$ cat src/rtl/param_priority_encoder_pkg.sv
// Shared definitions for the pending-request priority encoder: default width,
// state encoding and the index-width helper.
package param_priority_encoder_pkg;

    localparam int DEFAULT_N = 8;

    typedef enum logic {
        IDLE    = 1'b0,
        PRESENT = 1'b1
    } state_t;

    function automatic int idx_w(input int n);
        return (n < 2) ? 1 : $clog2(n);
    endfunction

endpackage

$ cat src/rtl/param_priority_encoder_pick.sv
// Combinational selector: first set bit of vec at or above start, wrapping
// modulo N. A zero start gives plain lowest-index priority.
module prio_pick
    import param_priority_encoder_pkg::*;
#(
    parameter int N = DEFAULT_N,
    parameter int W = idx_w(N)
) (
    input  logic [N-1:0] vec,
    input  logic [W-1:0] start,
    output logic         found,
    output logic [W-1:0] idx,
    output logic [N-1:0] onehot
);

    logic [W-1:0] pos;

    always_comb begin
        found  = 1'b0;
        idx    = '0;
        onehot = '0;
        pos    = '0;
        for (int k = 0; k < N; k++) begin
            // start is always < N, so one subtraction is enough to wrap
            pos = (int'(start) + k >= N) ? W'(int'(start) + k - N)
                                         : W'(int'(start) + k);
            if (!found && vec[pos]) begin
                found       = 1'b1;
                idx         = pos;
                onehot[pos] = 1'b1;
            end
        end
    end

endmodule

$ cat src/rtl/param_priority_encoder.sv
// Latches request events into a pending vector and presents them one at a time
// as index/one-hot codes under fixed or round-robin priority, with valid/ready.
module param_priority_encoder
    import param_priority_encoder_pkg::*;
#(
    parameter int N = DEFAULT_N,
    parameter int W = idx_w(N)
) (
    input  logic         clk,
    input  logic         rst_n,
    input  logic [N-1:0] req,
    input  logic         rr_en,
    input  logic         out_ready,
    output logic         out_valid,
    output logic [W-1:0] out_idx,
    output logic [N-1:0] out_onehot,
    output logic [N-1:0] pending,
    output logic         multi
);

    state_t       state;
    state_t       state_next;
    logic [W-1:0] ptr;
    logic [W-1:0] ptr_next;
    logic [W-1:0] sel_start;
    logic         pick_found;
    logic [W-1:0] pick_idx;
    logic [N-1:0] pick_onehot;
    logic         grant;
    logic [N-1:0] clear;
    logic [N-1:0] pending_next;
    logic         multi_next;

    assign sel_start = rr_en ? ptr : '0;

    prio_pick #(
        .N (N),
        .W (W)
    ) u_pick (
        .vec    (pending),
        .start  (sel_start),
        .found  (pick_found),
        .idx    (pick_idx),
        .onehot (pick_onehot)
    );

    always_comb begin
        state_next = state;
        grant      = 1'b0;
        case (state)
            IDLE: begin
                if (pick_found) begin
                    grant      = 1'b1;
                    state_next = PRESENT;
                end
            end
            PRESENT: begin
                // a held code is never replaced; only acceptance opens a slot
                if (out_ready) begin
                    if (pick_found) begin
                        grant = 1'b1;
                    end else begin
                        state_next = IDLE;
                    end
                end
            end
            default: state_next = IDLE;
        endcase

        clear        = grant ? pick_onehot : '0;
        // req is ORed last so an event arriving on the line being granted survives
        pending_next = req | (pending & ~clear);
        multi_next   = grant && (|(pending & ~pick_onehot));
        ptr_next     = (pick_idx == W'(N - 1)) ? '0 : pick_idx + W'(1);
    end

    always_ff @(posedge clk or negedge rst_n) begin
        if (!rst_n) begin
            state   <= IDLE;
            pending <= '0;
            multi   <= 1'b0;
        end else begin
            state   <= state_next;
            pending <= pending_next;
            multi   <= multi_next;
        end
    end

    always_ff @(posedge clk or negedge rst_n) begin
        if (!rst_n) begin
            out_valid  <= 1'b0;
            out_idx    <= '0;
            out_onehot <= '0;
            ptr        <= '0;
        end else if (grant) begin
            out_valid  <= 1'b1;
            out_idx    <= pick_idx;
            out_onehot <= pick_onehot;
            ptr        <= ptr_next;
        end else if (state == PRESENT && out_ready) begin
            out_valid  <= 1'b0;
            out_idx    <= '0;
            out_onehot <= '0;
        end
    end

endmodule

$ cat config.mk
export PLATFORM = asap7
export DESIGN_NAME = param_priority_encoder
export DESIGN_NICKNAME = d
export VERILOG_FILES = /design/src/rtl/param_priority_encoder_pkg.sv /design/src/rtl/param_priority_encoder_pick.sv /design/src/rtl/param_priority_encoder.sv
export SDC_FILE = /design/constraint.sdc
export NUM_CORES = 1
export LEC_CHECK = 0
export BUFFER_PORTS_ARGS = -buffer_cell BUFx2_ASAP7_75t_R
export CAP_MARGIN = 10
export CORE_ASPECT_RATIO = 0.7
export CORE_MARGIN = 1
export CORE_UTILIZATION = 35
export CORNER = TC
export DETAILED_ROUTE_END_ITERATION = 10
export SYNTH_ARGS = -nofsm -noshare
export SYNTH_HDL_FRONTEND = slang
export SYNTH_SLANG_ARGS = --single-unit
$ cat constraint.sdc
# times in ps, capacitances in fF
create_clock -name clk -period 630 [get_ports clk]
set_input_delay 126 -clock clk [delete_from_list [all_inputs] [get_ports clk]]
set_output_delay 126 -clock clk [all_outputs]
set_load 2 [all_outputs]
Yosys cells after proc, flatten, opt, wreduce, memory -nomap -nowiden
Cells that the tools add are included.
- word-level logic and storage cells: 165
- output and inout port bits: 21
- bits in registers: 25
- input bits: 12
- $add $sub $neg: 16
- bitwise operators: 13
- multiplexer cells: 78
- magnitude comparators: 24
- equality and inequality tests: 1
- reduce and logical (&&, ||, !) cells: 26
- operators by type and width (operator ; number):
    8-bit two-way mux ; 11
    8-bit OR ; 8
    3-bit two-way mux ; 20
    3-bit by 4-bit less-than comparator with 1-bit output, second input constant ; 8
    1-bit two-way mux ; 29
    4-bit greater-or-equal comparator, second input constant ; 7
    1-bit binary-select mux with 3-bit select ; 8
    1-bit demux with 3-bit select ; 8
    3-bit by 1-bit greater-or-equal comparator with 1-bit output, second input constant ; 8
    3-bit by 1-bit subtractor with 3-bit output, second input constant ; 8
    1-bit logical AND ; 17
    3-bit by 3-bit adder with 4-bit output, second input constant ; 4
    8-bit bitwise AND ; 2
    8-bit NOT ; 2
    3-bit by 2-bit adder with 4-bit output, second input constant ; 2
    8-bit OR reduction ; 1
    1-bit logical NOT ; 7
    3-bit by 1-bit adder with 4-bit output, second input constant ; 1
    3-bit by 4-bit greater-or-equal comparator with 1-bit output, second input constant ; 1
    1-bit case mux with 2 select lines ; 2
    3-bit by 1-bit adder with 3-bit output, second input constant ; 1
    3-bit equality test, second input constant ; 1
    2-bit nonzero test ; 1
    1-bit NOT ; 1

Logic depth before layout (Yosys ltp)
Gate-level depths: netlist (run 1).
- depth in word-level cells: 34
- depth in mapped cells: 13
- gate-level depth less buffers: 10

By module
A second synthesis (run 1) with hierarchy kept.
- cell total of the unflattened synthesis: 316
- area total of the unflattened synthesis: 40.737 µm²
- modules (own cells, without submodules) (module ; times used ; sequential area each (µm²) ; area each (µm²) ; cells each):
    prio_pick ; 1 ; 0.000 ; 23.926 ; 210
    param_priority_encoder ; 1 ; 9.477 ; 16.811 ; 106

Least setup slack after synthesis (run 1)
No wires, ideal clock.
- kind: in2reg
- start: input rr_en
- end: register pending[4]
- arrival: 472.2 ps
- data required time: 611.2 ps
- path buffers: 3
- setup time: 18.8 ps
- path slack: 139.0 ps
- stages on the path: 12
- cells stage by stage: BUFx3 -> AND3x1 -> OR4x1 -> OA21x2 -> BUFx3 -> AND4x1 -> AND3x1 -> AND4x2 -> OR2x6 -> BUFx6f -> AO21x1 -> AO21x2
- longest elaborated chain between the ends: 34
- elaborated cells between the ends (all ways): 132
- classes of those cells: 15 x add/sub; 24 x order compare; 61 x mux; 10 x bitwise; 22 x reduce/logical
- RTL lines (item ; line ; RTL):
    from (decl) ; param_priority_encoder.sv:12 ; input logic rr_en,
    3-bit two-way mux * ; param_priority_encoder.sv:34 ; assign sel_start = rr_en ? ptr : '0;
    branches (longest 29 deep; another with 3-bit by 1-bit adder with 4-bit output) ; -- ;
    8-bit two-way mux * ; param_priority_encoder.sv:70 ; clear = grant ? pick_onehot : '0;
    8-bit NOT * ; param_priority_encoder.sv:72 ; pending_next = req | (pending & ~clear);
    8-bit bitwise AND * ; param_priority_encoder.sv:72 ;
    8-bit OR * ; param_priority_encoder.sv:72 ;
    net pending_next[4] ; param_priority_encoder.sv:31 ; logic [N-1:0] pending_next;
    to (signal assigned) ; param_priority_encoder.sv:84 ; pending <= pending_next;
    to (decl) ; param_priority_encoder.sv:17 ; output logic [N-1:0] pending,
Mark *: on every way through the listed nets, which the timed path passes. The select of a mux whose other input is x is not followed.
A chain may end at the register's enable or synchronous reset.

Worst setup path after layout (run 1)
- start: input rr_en
- end: register multi
- longest elaborated chain between the ends: 31
- elaborated cells between the ends (all ways): 132
- classes of those cells: 15 x add/sub; 24 x order compare; 60 x mux; 9 x bitwise; 24 x reduce/logical
- RTL lines (item ; line ; RTL):
    3-bit two-way mux * ; param_priority_encoder.sv:34 ;
    branches (longest 29 deep; another with 3-bit by 1-bit adder with 4-bit output) ; -- ;
    1-bit logical AND * ; param_priority_encoder.sv:73 ; multi_next = grant && (|(pending & ~pick_onehot));
    net multi_next ; param_priority_encoder.sv:32 ; logic multi_next;
    to (signal assigned) ; param_priority_encoder.sv:85 ; multi <= multi_next;
    to (decl) ; param_priority_encoder.sv:18 ; output logic multi
Marks and branches as above.

==> impl_metrics.xml, run 1 <==
<?xml version="1.0" encoding="UTF-8"?>
<metrics>
  <group name="run_status">
    <metric name="result_of_the_run" unit="">complete, no violations</metric>
  </group>
  <group name="critical_path">
    <metric name="critical_path.max_fanout" unit="">22</metric>
    <metric name="worstSetupStartpointType" unit="">primary input</metric>
    <metric name="cp_slowest_stage_delay" unit="ps">58</metric>
    <metric name="critical_path.cell_chain" unit="">BUFx2 &gt; INVx1 &gt; NOR3x1 &gt; NOR3x1 &gt; AO211x2 &gt; AO22x2 &gt; OR3x1 &gt; OA222x2 &gt; AND4x1 &gt; OR5x1 &gt; OA31x2</metric>
    <metric name="rr_startpoint" unit="">ptr[0]</metric>
    <metric name="regToRegEndpoint" unit="">multi</metric>
    <metric name="timing.critical_path.required" unit="ps">681</metric>
    <metric name="worst-endpoint-arrival" unit="ps">602</metric>
    <metric name="cp-endpoint" unit="">multi</metric>
    <metric name="critical_path.startpoint" unit="">rr_en</metric>
    <metric name="timing.critical_path.to_type" unit="">register</metric>
    <metric name="reg2reg_slack" unit="ps">109</metric>
    <metric name="depth_of_the_most_critical_reg_to_reg_path" unit="">10</metric>
    <metric name="cp_slowest_cell" unit="">INVx1_ASAP7_75t_R</metric>
    <metric name="critical_path_class" unit="">primary input to register</metric>
    <metric name="path_common_cell" unit="">NOR3x1_ASAP7_75t_R</metric>
  </group>
  <group name="sta">
    <metric name="worst_slew_pin_slew" unit="ps">118</metric>
    <metric name="finalHoldViolations" unit="">0</metric>
    <metric name="max_freq" unit="MHz">1810</metric>
    <metric name="rsz0062_at_grt" unit="">no</metric>
    <metric name="finalSetupTns" unit="ps">0</metric>
    <metric name="max_slew_vio_count" unit="">0</metric>
    <metric name="slew_headroom" unit="%">63.0</metric>
    <metric name="skew" unit="ps">3.72</metric>
    <metric name="finalCritPeriodShare" unit="%">87.5</metric>
    <metric name="finalSetupViolCount" unit="">0</metric>
    <metric name="layout_min_cycle_time" unit="ps">551</metric>
  </group>
  <group name="route">
    <metric name="postRouteAntennaNets" unit="">0</metric>
    <metric name="detail_route.wirelength" unit="mm">1.20</metric>
    <metric name="drt_first_pass_iters" unit="">4</metric>
    <metric name="drc" unit="">0</metric>
    <metric name="drt-vias-per-instance" unit="">8.48</metric>
    <metric name="drt_first_iter_violations" unit="">97</metric>
    <metric name="drt-wirelength-per-cell" unit="um">2.64</metric>
    <metric name="num_vias" unit="">3867</metric>
  </group>
  <group name="clocking">
    <metric name="clock-root-buffer" unit="">BUFx4_ASAP7_75t_R</metric>
    <metric name="max-clock-path-buffers" unit="">2</metric>
    <metric name="worst_skew_pair.late_latency" unit="ps">55</metric>
    <metric name="cts_tree" unit="">done</metric>
    <metric name="clock_pin_slew_on_the_worst_setup_and_hold_paths" unit="ps">28</metric>
    <metric name="clock_sink_count" unit="">25</metric>
    <metric name="numCtsBuffers" unit="">3</metric>
    <metric name="postCtsSetupBuffers" unit="">0</metric>
    <metric name="post_cts.resized_instances" unit="">0</metric>
    <metric name="cts_hold_buffers" unit="">0</metric>
    <metric name="h-tree-depth" unit="">1</metric>
  </group>
  <group name="synth">
    <metric name="postSynth.asyncResetShare" unit="%">100</metric>
    <metric name="cell_taking_the_most_area_after_synthesis" unit="">DFFASRHQNx1_ASAP7_75t_R</metric>
    <metric name="synth-warning-count" unit="">1</metric>
    <metric name="synth.most_common_cell" unit="">NAND2x1_ASAP7_75t_R</metric>
    <metric name="synthesis.area" unit="um2">42.9</metric>
    <metric name="synthesis.instances" unit="">345</metric>
    <metric name="synth.top_cell.area_share" unit="%">22.1</metric>
    <metric name="yosysUniqueCellTypes" unit="">46</metric>
    <metric name="avgSynthCellArea" unit="um2">0.124</metric>
    <metric name="synth_area_leaders" unit="">DFFASRHQNx1_ASAP7_75t_R (22%), NAND2x1_ASAP7_75t_R (5.9%), AND3x1_ASAP7_75t_R (5.3%), AO21x1_ASAP7_75t_R (4.9%), OAI21x1_ASAP7_75t_R (4.6%)</metric>
    <metric name="commonest_register_cell_after_synthesis" unit="">DFFASRHQNx1_ASAP7_75t_R</metric>
    <metric name="netlist_top_cells_count" unit="">NAND2x1_ASAP7_75t_R (29), AND3x1_ASAP7_75t_R (26), INVx1_ASAP7_75t_R (26), DFFASRHQNx1_ASAP7_75t_R (25), AO21x1_ASAP7_75t_R (24)</metric>
    <metric name="synth_seq_cells" unit="">25</metric>
    <metric name="synth_sequential_area_ratio" unit="%">22.1</metric>
  </group>
  <group name="floorplanning">
    <metric name="num_io_pins" unit="">33</metric>
    <metric name="die-area" unit="um2">171</metric>
    <metric name="initial_core_utilization" unit="%">36.5</metric>
    <metric name="std_cell_rows" unit="">33</metric>
    <metric name="fp.dieW" unit="um">15.2</metric>
    <metric name="core-area" unit="um2">117</metric>
    <metric name="floorplan.die.height" unit="um">11.3</metric>
  </group>
  <group name="global_routing">
    <metric name="first_global_vias" unit="">3329</metric>
    <metric name="grt_pass1_wl" unit="mm">1.83</metric>
    <metric name="gr-usage-m3" unit="%">14.7</metric>
    <metric name="grt_overflow_total" unit="">0</metric>
    <metric name="largest_net_degree_at_the_start_of_global_routing" unit="">26</metric>
    <metric name="grt_use_m2" unit="%">22.2</metric>
    <metric name="grt.m4_usage" unit="%">4.07</metric>
    <metric name="grt_util_all_layers" unit="%">8.50</metric>
    <metric name="grt.busiest_layer" unit="">M2</metric>
  </group>
  <group name="power_and_ir_drop">
    <metric name="ir_worst_vdd" unit="mV">1.80</metric>
    <metric name="power.leakage" unit="nW">38.2</metric>
    <metric name="power_density" unit="nW/um2">9180</metric>
    <metric name="post-layout-total-power" unit="uW">432</metric>
  </group>
  <group name="finish">
    <metric name="n_antenna_cell" unit="">0</metric>
    <metric name="layout-drive-gt1-share" unit="%">31.5</metric>
    <metric name="final_net_count" unit="">403</metric>
    <metric name="area_growth_syn_to_layout" unit="%">9.76</metric>
    <metric name="fill_cells" unit="">610</metric>
  </group>
  <group name="placed_design">
    <metric name="gpl.final_weighted_congestion" unit="">0.618</metric>
    <metric name="place.port_buffers" unit="">32</metric>
    <metric name="detailed_place_hpwl" unit="um">952</metric>
  </group>
  <group name="flow_run">
    <metric name="max-cap-violations" unit="">0</metric>
  </group>
  <group name="min_path">
    <metric name="worst_hold_path_type" unit="">register to register</metric>
  </group>
</metrics>
## logic make-up (layout without fill, tap and decap cells)
group	after synthesis	in the layout	share of synthesized area, %
simple gates	149	149	34.1
compound gates	122	122	35.0
buf+inv	44	65	7.15
flops	25	25	22.1
xor+xnor	4	4	1.53
other cells	1	25	0.102
## flip-flops by register name (all words and copies together), names as in the netlist
| signal | flops |
|---|---|
| out_onehot | 8 |
| pending | 8 |
| out_idx | 3 |
| ptr | 3 |
| multi | 1 |
| out_valid | 1 |
| state | 1 |
## where the power goes
part,internal [mW],total [mW],leakage (nW),switching [mW]
clock network,0.0153,0.0299,0.665,0.0146
logic,0.127,0.318,33.1,0.190
registers,0.0620,0.0843,4.50,0.0223
total,0.205,0.432,38.2,0.227
## worst min-delay path by stage
| stage | depth (start not counted) | to | slack (ps) | startpoint |
|---|---|---|---|---|
| 2_1_floorplan | 1 | out_onehot[1] | 55 | out_onehot[1] |
| 5_1_grt | 1 | out_onehot[3] | 58 | out_onehot[3] |
| 4_1_cts | 1 | out_onehot[1] | 55 | out_onehot[1] |
| 6_report | 1 | out_onehot[2] | 55 | out_onehot[2] |
| 3_5_place_dp | 1 | out_onehot[1] | 57 | out_onehot[1] |
| 3_3_place_gp | 1 | out_onehot[4] | 56 | out_onehot[4] |
## placed cells by master (no fill, tap or decap), types with 15 or more instances in the layout
cell type	count
OAI21x1_ASAP7_75t_R	17
BUFx2_ASAP7_75t_R	32
TIEHIx1_ASAP7_75t_R	25
DFFASRHQNx1_ASAP7_75t_R	25
NAND2x1_ASAP7_75t_R	29
AO21x1_ASAP7_75t_R	24
INVx1_ASAP7_75t_R	26
AND3x1_ASAP7_75t_R	26
AND2x2_ASAP7_75t_R	16
OR4x1_ASAP7_75t_R	15
OR3x1_ASAP7_75t_R	22
OA21x2_ASAP7_75t_R	18
## critical path, delay by kind of cell
kind	cells	cell delay, ps
AND/OR/NAND/NOR	5	216
AO/OA/AOI/OAI	4	145
buffers and inverters	2	106
## metrics by stage
step                      hold slack (ps)  setup slack (ps)  area [um2]  std cells  utilization [%]
final                                54.8              79.0        47.0        456             40.1
after global routing                 57.5              65.8        47.0        456             40.1
after CTS                            55.5              91.2        47.0        456             40.1
after detailed placement             56.5              31.5        46.5        452             39.6
after global placement               56.3              40.6        46.5        452             39.6
after floorplan                      54.7               139        43.9        369                -
## final cells by class
type / count / area (um2) / area share [%]
clock buffer: 4 / 0.510 / 1.08
inverter: 27 / 1.25 / 2.67
multi-input combinational: 275 / 30.3 / 64.4
sequential: 25 / 9.48 / 20.1
tap: 66 / 1.92 / 4.09
tie: 25 / 1.09 / 2.32
timing repair buffer: 34 / 2.51 / 5.33
## per-layer routing
layer / share of wire (%) / wire length [um]
M2: 41 / 499
M3: 42 / 504
M4: 15 / 182
M5: 1.4 / 17
M6: 0 / 0
M7: 0 / 0
No activity file was read; power rests on OpenSTA's default activity.
==> run 2: changes to the inputs <==
--- a/config.mk
+++ b/config.mk
@@ -6,12 +6,12 @@
 export NUM_CORES = 1
 export LEC_CHECK = 0
 export BUFFER_PORTS_ARGS = -buffer_cell BUFx2_ASAP7_75t_R
-export CAP_MARGIN = 10
 export CORE_ASPECT_RATIO = 0.7
 export CORE_MARGIN = 1
 export CORE_UTILIZATION = 35
 export CORNER = TC
 export DETAILED_ROUTE_END_ITERATION = 10
+export GPL_TIMING_DRIVEN = 0
 export SYNTH_ARGS = -nofsm -noshare
 export SYNTH_HDL_FRONTEND = slang
 export SYNTH_SLANG_ARGS = --single-unit
==> constraint.sdc (replaced) <==
# times in ps, capacitances in fF
create_clock -name clk -period 630 [get_ports clk]
set_input_delay 157.5 -clock clk [delete_from_list [all_inputs] [get_ports clk]]
set_output_delay 157.5 -clock clk [all_outputs]
set_load 2 [all_outputs]
==> run 2 against run 1 <==
Count of clock-buffer cells in the layout unchanged. Sequential power decreased by 12%. First-iteration DRC count decreased by 7.2%. Sequential cell count unchanged. Critical path depth increased by 2. Setup slack improved by 17 ps. Via count decreased by 0.49%. Highest routed layer unchanged.
==> impl_metrics.xml, run 2 (synthesized netlist as in run 1, its figures left out) <==
<?xml version="1.0" encoding="UTF-8"?>
<metrics>
  <group name="flow_run">
    <metric name="max-cap-violations" unit="">0</metric>
  </group>
  <group name="route">
    <metric name="postRouteAntennaNets" unit="">0</metric>
    <metric name="detail_route.wirelength" unit="mm">1.16</metric>
    <metric name="drc" unit="">0</metric>
    <metric name="drt_first_pass_iters" unit="">4</metric>
    <metric name="drt_first_iter_violations" unit="">90</metric>
    <metric name="drt-vias-per-instance" unit="">8.17</metric>
    <metric name="drt-wirelength-per-cell" unit="um">2.46</metric>
    <metric name="num_vias" unit="">3848</metric>
  </group>
  <group name="sta">
    <metric name="finalSetupViolCount" unit="">0</metric>
    <metric name="rsz0062_at_grt" unit="">no</metric>
    <metric name="max_freq" unit="MHz">1870</metric>
    <metric name="finalHoldViolations" unit="">0</metric>
    <metric name="max_slew_vio_count" unit="">0</metric>
    <metric name="finalSetupTns" unit="ps">0</metric>
    <metric name="slew_headroom" unit="%">64.6</metric>
    <metric name="skew" unit="ps">3.24</metric>
    <metric name="worst_slew_pin_slew" unit="ps">113</metric>
    <metric name="finalCritPeriodShare" unit="%">84.8</metric>
    <metric name="layout_min_cycle_time" unit="ps">534</metric>
  </group>
  <group name="finish">
    <metric name="final_net_count" unit="">418</metric>
    <metric name="ff_latch_area" unit="um2">9.48</metric>
    <metric name="fill_cells" unit="">592</metric>
    <metric name="reg.largest.list" unit="">out_onehot: 8 flops, pending: 8 flops</metric>
    <metric name="area_growth_syn_to_layout" unit="%">13.3</metric>
    <metric name="multi_input_area" unit="um2">30.3</metric>
    <metric name="n_antenna_cell" unit="">0</metric>
    <metric name="layout-drive-gt1-share" unit="%">34.1</metric>
    <metric name="mostFrequentLayoutCells" unit="">BUFx2_ASAP7_75t_R (37), NAND2x1_ASAP7_75t_R (29), INVx1_ASAP7_75t_R (26), AND3x1_ASAP7_75t_R (26)</metric>
    <metric name="layout.cells.most_common" unit="">BUFx2_ASAP7_75t_R</metric>
    <metric name="design_area" unit="um2">48.5</metric>
  </group>
  <group name="global_routing">
    <metric name="largest_net_degree_at_the_start_of_global_routing" unit="">26</metric>
    <metric name="grt_util_all_layers" unit="%">8.14</metric>
    <metric name="grt_overflow_total" unit="">0</metric>
    <metric name="first_global_vias" unit="">3368</metric>
    <metric name="grt_pass1_wl" unit="mm">1.77</metric>
  </group>
  <group name="critical_path">
    <metric name="depth_of_the_most_critical_reg_to_reg_path" unit="">12</metric>
    <metric name="worstSetupStartpointType" unit="">primary input</metric>
    <metric name="reg2reg_slack" unit="ps">148</metric>
    <metric name="critical_path.startpoint" unit="">rr_en</metric>
    <metric name="regToRegEndpoint" unit="">pending[6]</metric>
    <metric name="timing.critical_path.required" unit="ps">669</metric>
    <metric name="critical_path_class" unit="">primary input to register</metric>
    <metric name="rr_startpoint" unit="">ptr[2]</metric>
    <metric name="worst-endpoint-arrival" unit="ps">573</metric>
    <metric name="critical_path.max_fanout" unit="">10</metric>
    <metric name="timing.critical_path.to_type" unit="">register</metric>
    <metric name="cp-endpoint" unit="">pending[6]</metric>
  </group>
  <group name="power_and_ir_drop">
    <metric name="ir_worst_vdd" unit="mV">1.78</metric>
    <metric name="power.leakage" unit="nW">40.4</metric>
    <metric name="power_density" unit="nW/um2">9020</metric>
  </group>
  <group name="clocking">
    <metric name="h-tree-depth" unit="">1</metric>
    <metric name="clock-root-buffer" unit="">BUFx4_ASAP7_75t_R</metric>
    <metric name="cts_tree" unit="">done</metric>
    <metric name="worst_skew_pair.late_latency" unit="ps">54</metric>
    <metric name="post_cts.resized_instances" unit="">0</metric>
    <metric name="max-clock-path-buffers" unit="">2</metric>
    <metric name="clock_pin_slew_on_the_worst_setup_and_hold_paths" unit="ps">26</metric>
    <metric name="cts_hold_buffers" unit="">0</metric>
    <metric name="clock_sink_count" unit="">25</metric>
    <metric name="postCtsSetupBuffers" unit="">0</metric>
    <metric name="numCtsBuffers" unit="">3</metric>
  </group>
  <group name="placed_design">
    <metric name="place.port_buffers" unit="">32</metric>
    <metric name="instance_area_at_placement" unit="um2">48.2</metric>
    <metric name="detailed_place_hpwl" unit="um">940</metric>
    <metric name="gpl.final_weighted_congestion" unit="">0.590</metric>
  </group>
  <group name="floorplanning">
    <metric name="initial_core_utilization" unit="%">36.5</metric>
    <metric name="die-area" unit="um2">171</metric>
    <metric name="floorplan.die.height" unit="um">11.3</metric>
    <metric name="num_io_pins" unit="">33</metric>
    <metric name="std_cell_rows" unit="">33</metric>
    <metric name="fp.dieW" unit="um">15.2</metric>
    <metric name="core-area" unit="um2">117</metric>
  </group>
  <group name="min_path">
    <metric name="holdPathStages" unit="">1</metric>
    <metric name="worst_hold_path_type" unit="">register to register</metric>
  </group>
  <group name="run_status">
    <metric name="result_of_the_run" unit="">complete, no violations</metric>
  </group>
</metrics>
run 2: changes by cell type in the layout (fill, tap and decap cells not counted), sizes merged:
cell	before	now
BUF	38	53
run 2: power breakdown:
group	leakage, nW	internal (mW)	switching, mW
Sequential	4.50	0.0619	0.0120
Combinational	35.5	0.140	0.200
Clock	0.426	0.0103	0.0140
Total	40.4	0.212	0.226
run 2: layout make-up:
cell class	count	share of cell area, %
timing repair buffer	32	4.81
tap	66	3.97
tie	25	2.25
buffer	17	3.72
multi-input combinational	275	62.4
sequential	25	19.5
clock buffer	4	0.781
inverter	27	2.58
run 2: worst min path at each step:
stage                  startpoint       endpoint  slack [ps]
floorplan           out_onehot[1]  out_onehot[1]          55
global placement    out_onehot[4]  out_onehot[4]          56
detailed placement  out_onehot[0]  out_onehot[0]          57
CTS                 out_onehot[2]  out_onehot[2]          56
global route        out_onehot[4]  out_onehot[4]          58
finish              out_onehot[2]  out_onehot[2]          56
run 2: worst max-delay path, stage by stage:
cell,delay (ps)
BUFx2_ASAP7_75t_R,21
BUFx3_ASAP7_75t_R,29
BUFx4f_ASAP7_75t_R,28
AND3x1_ASAP7_75t_R,19
BUFx2_ASAP7_75t_R,29
AOI22x1_ASAP7_75t_R,41
AND4x1_ASAP7_75t_R,52
AND3x1_ASAP7_75t_R,35
AND4x2_ASAP7_75t_R,50
OR2x6_ASAP7_75t_R,32
BUFx6f_ASAP7_75t_R,23
AO21x1_ASAP7_75t_R,25
AO21x2_ASAP7_75t_R,24
run 2: metrics by stage:
step	utilization [%]	total power [mW]	worst slack [ps]	instances	hold WS, ps
global placement	41.0	0.410	44.1	467	56.5
global route	41.3	0.453	88.3	471	57.9
detailed placement	41.0	0.410	43.9	467	57.0
finish	41.3	0.438	96.1	471	55.6
CTS	41.3	0.435	101	471	56.2
floorplan	-	0.358	107	369	54.7
run 2: layer usage:
layer / up-vias / track usage, % / share of wire, % / routed length, um
M1: 1398 / - / - / -
M2: 2104 / 21.1 / 42 / 482
M3: 322 / 13.8 / 42 / 486
M4: 24 / 4.41 / 15 / 172
M5: 0 / 0.521 / 1.4 / 16
M6: 0 / 0 / 0 / 0
M7: - / 0 / 0 / 0
==> run 3: changes to the inputs <==
==> constraint.sdc (replaced) <==
# times in ps, capacitances in fF
create_clock -name clk -period 440 [get_ports clk]
set_input_delay 110 -clock clk [delete_from_list [all_inputs] [get_ports clk]]
set_output_delay 110 -clock clk [all_outputs]
set_load 2 [all_outputs]
==> run 3 against run 2 <==
The run now ends with setup timing unresolved. Critical path depth fell by 2. Combinational power rose by 60%. Power rose by 57%. Sequential power rose by 43%. First-iteration DRC count rose by 98%. Sequential share of layout area fell by 1.6 points. Clock skew rose by 0.78 ps. Cell count rose by 5.7%. Register-to-register slack got worse by 170 ps. Die area did not move. Routed wire length rose by 6.7%. Global-route usage rose by 0.52 points. Highest routed layer unchanged.
==> impl_metrics.xml, run 3 (synthesized netlist as in run 1, its figures left out) <==
<?xml version="1.0" encoding="UTF-8"?>
<metrics>
  <group name="run_status">
    <metric name="result_of_the_run" unit="">complete, but fails checks</metric>
    <metric name="failed_checks" unit="">setup timing</metric>
  </group>
  <group name="placed_design">
    <metric name="gpl.final_weighted_congestion" unit="">0.605</metric>
    <metric name="place.port_buffers" unit="">32</metric>
    <metric name="detailed_place_hpwl" unit="um">970</metric>
    <metric name="total_instance_count_after_detailed_placement" unit="">467</metric>
  </group>
  <group name="clocking">
    <metric name="clock_pin_slew_on_the_worst_setup_and_hold_paths" unit="ps">28</metric>
    <metric name="cts_tree" unit="">done</metric>
    <metric name="clock-root-buffer" unit="">BUFx4_ASAP7_75t_R</metric>
    <metric name="worst_skew_pair.late_latency" unit="ps">56</metric>
    <metric name="h-tree-depth" unit="">1</metric>
    <metric name="max-clock-path-buffers" unit="">2</metric>
    <metric name="cts_hold_buffers" unit="">0</metric>
    <metric name="clock_sink_count" unit="">25</metric>
    <metric name="numCtsBuffers" unit="">3</metric>
  </group>
  <group name="route">
    <metric name="drt_first_pass_iters" unit="">4</metric>
    <metric name="detail_route.wirelength" unit="mm">1.23</metric>
    <metric name="drt_first_iter_violations" unit="">178</metric>
    <metric name="drc" unit="">0</metric>
    <metric name="drt-vias-per-instance" unit="">8.09</metric>
    <metric name="postRouteAntennaNets" unit="">0</metric>
    <metric name="num_vias" unit="">4027</metric>
    <metric name="drt-wirelength-per-cell" unit="um">2.48</metric>
  </group>
  <group name="global_routing">
    <metric name="grt_util_all_layers" unit="%">8.66</metric>
    <metric name="grt_overflow_total" unit="">0</metric>
    <metric name="first_global_vias" unit="">3480</metric>
    <metric name="grt_pass1_wl" unit="mm">1.86</metric>
    <metric name="largest_net_degree_at_the_start_of_global_routing" unit="">26</metric>
  </group>
  <group name="finish">
    <metric name="n_antenna_cell" unit="">0</metric>
    <metric name="finalNonFillerCells" unit="">498</metric>
    <metric name="final_net_count" unit="">445</metric>
    <metric name="reg.largest.list" unit="">out_onehot: 8 flops, pending: 8 flops</metric>
    <metric name="mostFrequentLayoutCells" unit="">BUFx2_ASAP7_75t_R (31), BUFx3_ASAP7_75t_R (30), NAND2x1_ASAP7_75t_R (29), DFFASRHQNx1_ASAP7_75t_R (25), TIEHIx1_ASAP7_75t_R (25)</metric>
    <metric name="layout-drive-gt1-share" unit="%">41.2</metric>
    <metric name="area_growth_syn_to_layout" unit="%">23.7</metric>
    <metric name="layout.cells.most_common" unit="">BUFx2_ASAP7_75t_R</metric>
  </group>
  <group name="critical_path">
    <metric name="timing.critical_path.to_type" unit="">register</metric>
    <metric name="cp-endpoint" unit="">multi</metric>
    <metric name="critical_path_class" unit="">register to register</metric>
    <metric name="depth_of_the_most_critical_reg_to_reg_path" unit="">11</metric>
    <metric name="rr_startpoint" unit="">ptr[0]</metric>
    <metric name="critical_path.max_fanout" unit="">6</metric>
    <metric name="reg2reg_slack" unit="ps">-20</metric>
    <metric name="critical_path.startpoint" unit="">ptr[0]</metric>
    <metric name="regToRegEndpoint" unit="">multi</metric>
    <metric name="worstSetupStartpointType" unit="">register</metric>
    <metric name="worst-endpoint-arrival" unit="ps">512</metric>
    <metric name="timing.critical_path.required" unit="ps">492</metric>
  </group>
  <group name="min_path">
    <metric name="worst_hold_path_type" unit="">register to register</metric>
    <metric name="hp-start" unit="">out_onehot[3]</metric>
  </group>
  <group name="floorplanning">
    <metric name="fp.dieW" unit="um">15.2</metric>
    <metric name="num_io_pins" unit="">33</metric>
    <metric name="floorplan.die.height" unit="um">11.3</metric>
    <metric name="die-area" unit="um2">171</metric>
    <metric name="std_cell_rows" unit="">33</metric>
    <metric name="initial_core_utilization" unit="%">36.5</metric>
    <metric name="core-area" unit="um2">117</metric>
  </group>
  <group name="power_and_ir_drop">
    <metric name="ir_worst_vdd" unit="mV">2.43</metric>
    <metric name="power.leakage" unit="nW">47.7</metric>
    <metric name="power_density" unit="nW/um2">12900</metric>
  </group>
  <group name="sta">
    <metric name="max_freq" unit="MHz">2170</metric>
    <metric name="worst_slew_pin_slew" unit="ps">111</metric>
    <metric name="finalSetupViolCount" unit="">11</metric>
    <metric name="skew" unit="ps">4.02</metric>
    <metric name="setup_ws" unit="ps">-19.8</metric>
    <metric name="finalHoldViolations" unit="">0</metric>
    <metric name="timing.hold.ws" unit="ps">55.2</metric>
    <metric name="rsz0062_at_grt" unit="">yes</metric>
    <metric name="slew_headroom" unit="%">65.4</metric>
    <metric name="finalCritPeriodShare" unit="%">105</metric>
    <metric name="max_slew_vio_count" unit="">0</metric>
    <metric name="layout_min_cycle_time" unit="ps">460</metric>
  </group>
  <group name="flow_run">
    <metric name="max-cap-violations" unit="">0</metric>
  </group>
</metrics>
[run 3: routing by layer]
metal | vias up | GRT usage [%] | wire [um]
M3 | 311 | 15.8 | 547
M7 | - | 0 | 0
M6 | 0 | 0 | 0
M1 | 1451 | - | -
M5 | 0 | 0.669 | 13
M2 | 2242 | 22.1 | 503
M4 | 23 | 3.58 | 169
[run 3: timing repair]
action	in CTS	in global routing
endpoints found under the setup margin	22	22
pin swaps	18	13
setup buffers	17	9
resized for setup	8	10
gates cloned	0	1
[run 3: power by group]
group          leakage, nW  internal, mW  switching [mW]  total, mW
Sequential            4.50        0.0886          0.0172      0.106
Combinational         42.7         0.240           0.304      0.544
Clock                0.460        0.0136          0.0220     0.0355
Total                 47.7         0.342           0.343      0.685
[run 3: worst min-delay path by stage]
| stage | to | slack (ps) | cells after the start |
|---|---|---|---|
| after floorplan | out_onehot[1] | 55 | 1 |
| after global placement | out_onehot[4] | 56 | 1 |
| after detailed placement | out_onehot[2] | 57 | 1 |
| after CTS | out_onehot[4] | 56 | 1 |
| after global routing | out_onehot[2] | 57 | 1 |
| final | out_onehot[3] | 55 | 1 |
[run 3: stage by stage]
stage	cell area [um2]	setup slack (ps)	power [mW]	TNS, ps	util (%)
6_report	53.0	-19.8	0.685	-131	45.1
5_1_grt	53.0	-31.3	0.709	-294	45.1
4_1_cts	51.7	-17.8	0.670	-106	44.0
3_5_place_dp	49.4	-86.9	0.596	-1747	42.1
3_3_place_gp	49.4	-85.5	0.596	-1735	42.1
2_1_floorplan	45.1	-14.1	0.519	-58.6	-
[run 3: cell type report]
cell class                      count  area (um2)
Multi-Input combinational cell    275        31.3
Sequential cell                    25        9.48
Clock buffer                        3       0.306
Fill cell                         624        64.4
Tap cell                           66        1.92
Clock inverter                      1      0.0875
Timing Repair Buffer               59        4.77
Inverter                           27        1.37
Buffer                             17        2.71
Tie cell                           25        1.09
[run 3: worst max-delay path: stages (launching register included)]
cell	delay (ps)
DFFASRHQNx1_ASAP7_75t_R	63
BUFx6f_ASAP7_75t_R	28
OA21x2_ASAP7_75t_R	27
OR3x1_ASAP7_75t_R	40
AND3x1_ASAP7_75t_R	26
AO221x2_ASAP7_75t_R	47
AO22x2_ASAP7_75t_R	35
OR4x1_ASAP7_75t_R	52
OR3x1_ASAP7_75t_R	39
AND4x1_ASAP7_75t_R	18
OR5x1_ASAP7_75t_R	51
OA31x2_ASAP7_75t_R	26
